--- src/rtl/regfile_arbiter.sv ---
// regfile_arbiter: two-port round-robin arbiter and access sequencer for the
// 16 x 8 register file. Each granted access runs SETUP -> STROBE -> DONE, so
// the address and data lines settle one cycle before the write strobe.
module regfile_arbiter #(
    parameter int AW = 4,
    parameter int DW = 8
) (
    input  logic          clk,
    input  logic          reset,
    input  logic          req_a,
    input  logic          req_b,
    input  logic          we_a,
    input  logic          we_b,
    input  logic [AW-1:0] addr_a,
    input  logic [AW-1:0] addr_b,
    input  logic [DW-1:0] wdata_a,
    input  logic [DW-1:0] wdata_b,
    input  logic [DW-1:0] rf_data_read,
    output logic          gnt_a,
    output logic          gnt_b,
    output logic          done_a,
    output logic          done_b,
    output logic [DW-1:0] rdata,
    output logic          busy,
    output logic [AW-1:0] rf_address,
    output logic [DW-1:0] rf_data_write,
    output logic          rf_write_en
);

    localparam logic [1:0] S_IDLE   = 2'd0;
    localparam logic [1:0] S_SETUP  = 2'd1;
    localparam logic [1:0] S_STROBE = 2'd2;
    localparam logic [1:0] S_DONE   = 2'd3;

    logic [1:0] state;
    logic       last;   // 1 = port B was granted most recently
    logic       op;     // 1 = current access is a write
    logic       win_b;

    // Winner selection: a lone requester wins, a tie goes to the port not served last.
    always_comb begin
        win_b = req_b & (~req_a | ~last);
    end

    assign busy = (state != S_IDLE);

    // Sequencer state, grant/done flags and register-file pin registers.
    always_ff @(posedge clk) begin
        if (reset) begin
            state         <= S_IDLE;
            last          <= 1'b1;
            op            <= 1'b0;
            gnt_a         <= 1'b0;
            gnt_b         <= 1'b0;
            done_a        <= 1'b0;
            done_b        <= 1'b0;
            rdata         <= '0;
            rf_address    <= '0;
            rf_data_write <= '0;
            rf_write_en   <= 1'b0;
        end else begin
            case (state)
                S_IDLE: begin
                    if (req_a || req_b) begin
                        state         <= S_SETUP;
                        gnt_a         <= ~win_b;
                        gnt_b         <= win_b;
                        last          <= win_b;
                        op            <= win_b ? we_b : we_a;
                        rf_address    <= win_b ? addr_b : addr_a;
                        rf_data_write <= win_b ? wdata_b : wdata_a;
                    end
                end
                S_SETUP: begin
                    state       <= S_STROBE;
                    rf_write_en <= op;
                end
                S_STROBE: begin
                    state       <= S_DONE;
                    rf_write_en <= 1'b0;
                    done_a      <= gnt_a;
                    done_b      <= gnt_b;
                    if (!op) begin
                        rdata <= rf_data_read;
                    end
                end
                S_DONE: begin
                    state  <= S_IDLE;
                    done_a <= 1'b0;
                    done_b <= 1'b0;
                    gnt_a  <= 1'b0;
                    gnt_b  <= 1'b0;
                end
                default: begin
                    state <= S_IDLE;
                end
            endcase
        end
    end

endmodule

--- config.mk ---
export PLATFORM = ihp-sg13g2
export DESIGN_NAME = regfile_arbiter
export DESIGN_NICKNAME = d
export VERILOG_FILES = /design/src/rtl/regfile_arbiter.sv
export SDC_FILE = /design/constraint.sdc
export NUM_CORES = 1
export LEC_CHECK = 0
export BUFFER_PORTS_ARGS = -buffer_cell sg13g2_buf_2
export CAP_MARGIN = 20
export CELL_PAD_IN_SITES_DETAIL_PLACEMENT = 1
export CELL_PAD_IN_SITES_GLOBAL_PLACEMENT = 1
export CORE_AREA = 35 35 117 153
export DETAILED_ROUTE_END_ITERATION = 6
export DIE_AREA = 0 0 152 188
export HOLD_SLACK_MARGIN = 0.1
export PLACE_DENSITY_LB_ADDON = 0.25
export SLEW_MARGIN = 20
export SYNTH_ARGS = -nofsm -noshare
export SYNTH_HDL_FRONTEND = slang
export SYNTH_SLANG_ARGS = --single-unit
--- constraint.sdc ---
create_clock -name clk -period 1.95 [get_ports clk]
set_clock_uncertainty 0.1 [all_clocks]
set_input_delay 0.195 -clock clk [delete_from_list [all_inputs] [get_ports clk]]
set_output_delay 0.195 -clock clk [all_outputs]
set_load 0.01 [all_outputs]
[After elaboration in Yosys (flattened, before gate mapping)]
Cells that the tools add are included.
Widths: inputs -> output; s select.
Cells by class
  reductions and logical operators: 9
  equality and inequality tests: 4
  bitwise gates (word level): 6
  multiplexer cells: 12
Operators with widths (count)
  $pmux 1 s2: 5
  $mux 8: 1
  $pmux 2 s4: 1
  $reduce_bool 2->1: 4
  $reduce_and 2->1: 3
  $eq 2x2->1 const B: 2
  $mux 4: 1
  $not 1->1: 4
  $mux 1: 3
  $eq 2x1->1 const B: 1
  $logic_not 2->1: 1
  $mux 2: 1
  $ne 2x2->1 const B: 1
  $and 1x1->1: 1
  $logic_or 1x1->1: 1
  $or 1x1->1: 1
Word-level totals
  flip-flop bits (word level): 29
  input bits: 38
  word-level logic and storage cells: 42
  output and inout bits: 26

[Logic depth before layout (Yosys ltp)]
Gate-level depths: netlist (run 1).
  depth in word-level cells: 6
  mapped depth: 7
  mapped depth without buffers: 5

[Worst setup path after synthesis (run 1)]
No wires, ideal clock.
  kind: input to register
  start point: in req_b
  end point: reg op
  stages on the path: 6
  data arrival time: 0.726 ns
  setup slack: 0.996 ns
  library setup time: 0.128 ns
  buffers on the path: 2
  path through: buf_4 -> nor2_2 -> nand2b_2 -> buf_8 -> a221oi_1 -> nor3_2
On the way
  word-level cells in the longest chain between the ends: 2
RTL lines
  start: declaration: RTL line 11  | input logic req_b,
  $and 1x1->1 or $logic_or 1x1->1 (tied branches): RTL line 42, 64
  $mux 1 or $reduce_and 2->1 (tied branches)
  end signal: assignment: RTL line 69  | op <= win_b ? we_b : we_a;
  end: declaration: RTL line 37  | logic op;
Parallel ways exist; a longest one is shown, timed or not.
A chain may end at the register's enable or synchronous reset.

[Worst setup path after layout (run 1)]
  start point: reg state[1]
  end point: reg rf_data_write[0]
On the way
  word-level cells in the longest chain between the ends: 2
RTL lines
  start: declaration: RTL line 35  | logic [1:0] state;
  start signal: assignment: RTL line 50  | state <= S_IDLE;
  start signal: assignment: RTL line 65  | state <= S_SETUP;
  start signal: assignment: RTL line 75  | state <= S_STROBE;
  $logic_not 2->1: RTL line 62  | case (state)
  $reduce_and 2->1 (no source line)
  end signal: assignment: RTL line 71  | rf_data_write <= win_b ? wdata_b : wdata_a;
  end: declaration: RTL line 26  | output logic [DW-1:0] rf_data_write,
No other way between the ends.

==> results of run 1 <==
[routing by layer]
metal | track usage [%] | wire length [µm] | share of wire, %
Metal2 | 8.05 | 3640 | 49
Metal3 | 6.58 | 3730 | 50
Metal4 | 0 | 44 | 0.59
Metal5 | 0 | 0 | 0
[power breakdown]
group | switching [µW] | total [µW] | internal, µW
Clock | 142 | 315 | 173
Sequential | 25.5 | 901 | 876
Combinational | 131 | 240 | 109
Total | 299 | 1460 | 1160
[cell type report]
class                           count  area [µm²]  share of cell area (%)
Inverter                            2        14.5                   0.388
Clock inverter                      3        16.3                   0.436
Clock buffer                        9         131                    3.49
Timing Repair Buffer               85         813                    21.7
Multi-Input combinational cell    107        1140                    30.4
Sequential cell                    29        1420                    38.0
Tie cell                           29         210                    5.63
[cells by family after synthesis]
logic type      count (synthesis)  synth area share [%]
flops                          29                  51.8
mux                             1                 0.662
xor+xnor                        1                 0.529
compound gates                 26                  11.2
other cells                     1                 0.265
simple gates                   79                  29.1
buf+inv                        14                  6.49
[cells in the final DEF, fill, tap and decap left out]
master	netlist	layout
a21oi_1	13	13
a221oi_1	13	13
and2_1	13	13
buf_1	5	13
buf_2	2	63
buf_4	1	9
dfrbpq_1	29	29
dlygate4sd3_1	0	9
inv_1	0	3
inv_2	2	2
mux2_1	1	1
nand2_1	22	22
nand2_2	2	2
nand2b_2	1	1
nand3_1	4	4
nand3b_1	3	3
nor2_1	4	4
nor2_2	13	13
nor3_1	5	5
nor3_2	11	11
or3_1	1	1
tiehi	1	29
xnor2_1	1	1
[stage by stage]
step / cell area, µm² / std cells / utilization [%] / hold slack (ns)
2_1_floorplan: 2940 / 179 / - / 0.198
3_3_place_gp: 3450 / 243 / 37.3 / 0.186
3_5_place_dp: 3450 / 243 / 37.3 / 0.188
4_1_cts: 3740 / 264 / 40.4 / 0.134
5_1_grt: 3740 / 264 / 40.4 / 0.126
6_report: 3740 / 264 / 40.4 / 0.140
[sequential cells by signal, summed over array words and instances, names as in the netlist]
signal	flops
rf_address	4
gnt_a	1
last	1
rdata	8
rf_write_en	1
op	1
done_a	1
state	2
rf_data_write	8
done_b	1
gnt_b	1
[worst max-delay path, stage by stage (launching register included)]
cell and delay, ns:
dfrbpq_1 0.26, nor2_2 0.13, inv_2 0.06, nor2_2 0.19
buf_1 0.28, nor2_1 0.08, nor3_1 0.09
[final timing paths]
| path | startpoint | endpoint | slack [ns] |
|---|---|---|---|
| worst max-delay path | state[1] | rf_data_write[0] | 0.62 |
| worst min-delay path | wdata_a[0] | rf_data_write[0] | 0.14 |
| worst max register to register | state[1] | rf_data_write[0] | 0.62 |
| worst min register to register | done_a | done_a | 0.19 |
==> results.sh, run 1 <==
export IMPL_status="finished clean"
export IMPL_grt_pass1_vias=1547
export IMPL_coreArea_mm2=0.00925
export IMPL_setup_viol=0
export IMPL_place_ws_ns=0.625
export IMPL_avgSynthCellArea_um2=18.2
export IMPL_crit_required_ns=1.93
export IMPL_final_hold_viol_count=0
export IMPL_worstMarginPinSlew_ns=0.273
export IMPL_drt_pass1_iter_count=4
export IMPL_antenna_cells=0
export IMPL_worstSetupPathType="reg2reg"
export IMPL_hold_depth=3
export IMPL_grt_max_degree=9
export IMPL_setup_ws_ns=0.624
export IMPL_taps=0
export IMPL_setup_tns_ns=0
export IMPL_num_rows=30
export IMPL_area_delta_synth_final_pct=36.5
export IMPL_dieHeight_um=188
export IMPL_worstPathArrival_ns=1.30
export IMPL_io_buffers=63
export IMPL_start_kind="register"
export IMPL_synth_largest_area_cell="dfrbpq_1"
export IMPL_cts_clk_slew_worst_paths_ns=0.04
export IMPL_drc_errors=0
export IMPL_ys_flop_type="dfrbpq_1"
export IMPL_drive_gt1_share_pct=38.3
export IMPL_ys_seq_area_share_pct=51.8
export IMPL_die_w_um=152
export IMPL_grtUsageTotal_pct=3.63
export IMPL_grt_overflow=0
export IMPL_io_pins=64
export IMPL_grt_setup_unrepaired="false"
export IMPL_cts_made_buffers=9
export IMPL_synth_cell_area_mm2=0.00274
export IMPL_synthCells=151
export IMPL_cts_sinks=29
export IMPL_reg2reg_depth=6
export IMPL_powerDensity_mw_per_mm2=389
export IMPL_worstPathMaxFanout=8
export IMPL_slew_violations=0
export IMPL_dieArea_mm2=0.0286
export IMPL_drtIter0Drc=54
export IMPL_fillers=675
export IMPL_start_util_pct=29.6
export IMPL_slew_headroom_pct=89.1
export IMPL_synthTopCellsByArea="dfrbpq_1, a221oi_1, nor3_2"
export IMPL_wl_per_cell_um=28.1
export IMPL_ys_seq_elements=29
export IMPL_synth_common_cells="dfrbpq_1, nand2_1"
export IMPL_synth_cell_types=22
export IMPL_hold_buffers=9
export IMPL_cts_root_buf="buf_4"
export IMPL_htreeDepth=3
export IMPL_place_congestion=0.556
export IMPL_drv_fanout=0
export IMPL_period_needed_ns=1.33
export IMPL_power_uw=1460
export IMPL_clock_latency_ns=0.21
export IMPL_vias_per_cell=5.16
export IMPL_grt_pass1_wl_um=11200
export IMPL_drv_cap=0
export IMPL_period_share_pct=68.0
export IMPL_wirelength_um=7420
export IMPL_synth_most_common_cell="dfrbpq_1"
export IMPL_p_leak_uw=0.340
export IMPL_peakVddDrop_uv=2700
export IMPL_postCtsSetupRepairBufs=0
export IMPL_antenna_found_initial=0
export IMPL_tritoncts="done"
export IMPL_dr_total_vias=1361
export IMPL_ys_warn_count=1
export IMPL_synth_top_cell_area_share_pct=51.8
export IMPL_postCtsResizedCells=0
export IMPL_ant_nets=0
export IMPL_max_freq_mhz=754
export IMPL_finalNetCount=301
export IMPL_clockBufferDepth=2
export IMPL_endpoint_kind="register"
export IMPL_holdCritPathClass="in2reg"
export IMPL_hpwl_um=6240
(Power assumes the default switching activity.)
==> run 2, diff against run 1 <==
clock period = 1.3 ns   (was 1.95 ns; I/O delays follow)
==> run 2 against run 1 <==
Sequential cell count unchanged. First-iteration DRC count down 19%. Total power increased by 54%. Sequential share of layout area decreased by 2.4 points. Worst setup slack got worse by 0.48 ns. Critical path depth grew 1. Final cell count grew 6.4%. Register-to-register slack worse by 0.42 ns. Routed wire length up 7.9%. Core utilization is 2.8 points higher. Largest power group unchanged.
==> results.sh, run 2 (synthesis gave the netlist of run 1 again) <==
export IMPL_io_buffers=63
export IMPL_start_kind="input port"
export IMPL_seq_area_mm2=0.00142
export IMPL_antenna_found_initial=0
export IMPL_p_leak_uw=0.330
export IMPL_r2r_end="rf_address[2]"
export IMPL_hpwl_um=6480
export IMPL_antenna_cells=0
export IMPL_clockBufferDepth=2
export IMPL_crit_path_frequent_cell="nand2_2"
export IMPL_worstMarginPinSlew_ns=0.273
export IMPL_period_share_pct=89.2
export IMPL_coreArea_mm2=0.00925
export IMPL_endpoint_kind="register"
export IMPL_peakVddDrop_uv=3300
export IMPL_r2r_start="state[1]"
export IMPL_powerDensity_mw_per_mm2=561
export IMPL_wl_metal2_um=4310
export IMPL_htreeDepth=3
export IMPL_setup_tns_ns=0
export IMPL_cts_root_buf="buf_4"
export IMPL_worstPathMaxFanout=6
export IMPL_grt_pass1_wl_um=11800
export IMPL_grt_overflow=0
export IMPL_worst_hold_slack_ns=0.111
export IMPL_max_freq_mhz=862
export IMPL_grtUsageTotal_pct=3.86
export IMPL_postCtsResizedCells=0
export IMPL_rrSetupSlack_ns=0.20
export IMPL_slew_headroom_pct=89.1
export IMPL_num_rows=30
export IMPL_route_metal4_wl_um=31
export IMPL_cpLargestDelayFamily="buffers and inverters"
export IMPL_final_hold_viol_count=0
export IMPL_drv_cap=0
export IMPL_reg2reg_depth=6
export IMPL_multi_input_area_mm2=0.00114
export IMPL_dieArea_mm2=0.0286
export IMPL_drc_errors=0
export IMPL_final_common_cell="buf_2"
export IMPL_setup_viol=0
export IMPL_die_w_um=152
export IMPL_grt_pass1_vias=1577
export IMPL_ant_nets=0
export IMPL_holdCritPathClass="in2reg"
export IMPL_drt_pass1_iter_count=4
export IMPL_clock_latency_ns=0.22
export IMPL_placedCellCount=246
export IMPL_status="finished clean"
export IMPL_final_cell_mix="buf_2, dfrbpq_1, tiehi"
export IMPL_crit_chain="dlygate4sd3_1 -> buf_2 -> nand2_2 -> nand2_2 -> buf_1 -> a221oi_1 -> nor3_2"
export IMPL_path_buf_inv=3
export IMPL_io_pins=64
export IMPL_cp_startpoint="req_a"
export IMPL_slew_violations=0
export IMPL_tritoncts="done"
export IMPL_hold_buffers=21
export IMPL_worstPathArrival_ns=1.16
export IMPL_period_needed_ns=1.16
export IMPL_cts_made_buffers=9
export IMPL_reg_top3="rdata x8, rf_data_write x8, rf_address x4"
export IMPL_vias_per_cell=5.07
export IMPL_route_metal3_wl_um=3660
export IMPL_cts_clk_slew_worst_paths_ns=0.04
export IMPL_taps=0
export IMPL_dieHeight_um=188
export IMPL_cts_sinks=29
export IMPL_fillers=660
export IMPL_grt_max_degree=9
export IMPL_drv_fanout=0
export IMPL_postCtsSetupRepairBufs=0
export IMPL_final_cells=281
export IMPL_place_congestion=0.555
export IMPL_endpoint="rf_address[2]"
export IMPL_finalNetCount=318
export IMPL_slowest_delay_ns=0.37
export IMPL_wl_per_cell_um=28.5
export IMPL_crit_required_ns=1.30
export IMPL_start_util_pct=29.6
export IMPL_drtIter0Drc=44
export IMPL_drive_gt1_share_pct=37.0
export IMPL_wirelength_um=8000
export IMPL_path_depth=7
export IMPL_grt_setup_unrepaired="false"
export IMPL_worstSetupPathType="in2reg"
export IMPL_dr_total_vias=1426
export IMPL_power_uw=2240
export IMPL_slowest_stage="dlygate4sd3_1"
export IMPL_area_delta_synth_final_pct=45.8
==> run 2: cell count changes in the layout (fill, tap and decap cells not counted), sizes merged <==
cell,previous run,this run
buf,85,88
dlygate4sd3,9,23
==> run 2: stage by stage <==
step	area [µm²]	util, %	setup slack, ns
after floorplan	2940	-	0.367
after global placement	3470	37.5	0.216
after detailed placement	3470	37.5	0.201
after CTS	3960	42.8	0.148
after global routing	4000	43.2	0.0748
final	4000	43.2	0.140
==> run 2: worst min-delay path, delay by kind of cell <==
family	cells	cell delay [ns]
buffers and inverters	1	0.05
AOI/OAI and AO/OA	1	0.09
and+or+nand+nor	1	0.08
==> run 2: metal layers <==
metal,global-route usage (%),part of all wire [%]
Metal2,9.56,54
Metal3,6.21,46
Metal4,0,0.39
Metal5,0,0
==> run 2: worst min-delay path by stage <==
stage | start | to | slack (ns) | cells past startpoint
global route | addr_b[3] | rf_address[3] | 0.11 | 4
finish | wdata_a[5] | rf_data_write[5] | 0.11 | 3
CTS | wdata_a[4] | rf_data_write[4] | 0.10 | 3
global placement | done_a | done_a | 0.18 | 2
detailed placement | done_a | done_a | 0.19 | 2
floorplan | rf_data_read[0] | rdata[0] | 0.14 | 2
==> run 2: area by class of cell <==
class	count	share of cell area, %
multi-input combinational	107	28.4
clock buffer	9	3.27
inverter	2	0.363
clock inverter	3	0.409
timing repair buffer	102	26.7
tie	29	5.27
sequential	29	35.5
==> run 2: power breakdown <==
part           internal, µW  switching (µW)  total (µW)
sequential             1310            38.4        1350
clock                   260             236         496
combinational           191             202         394
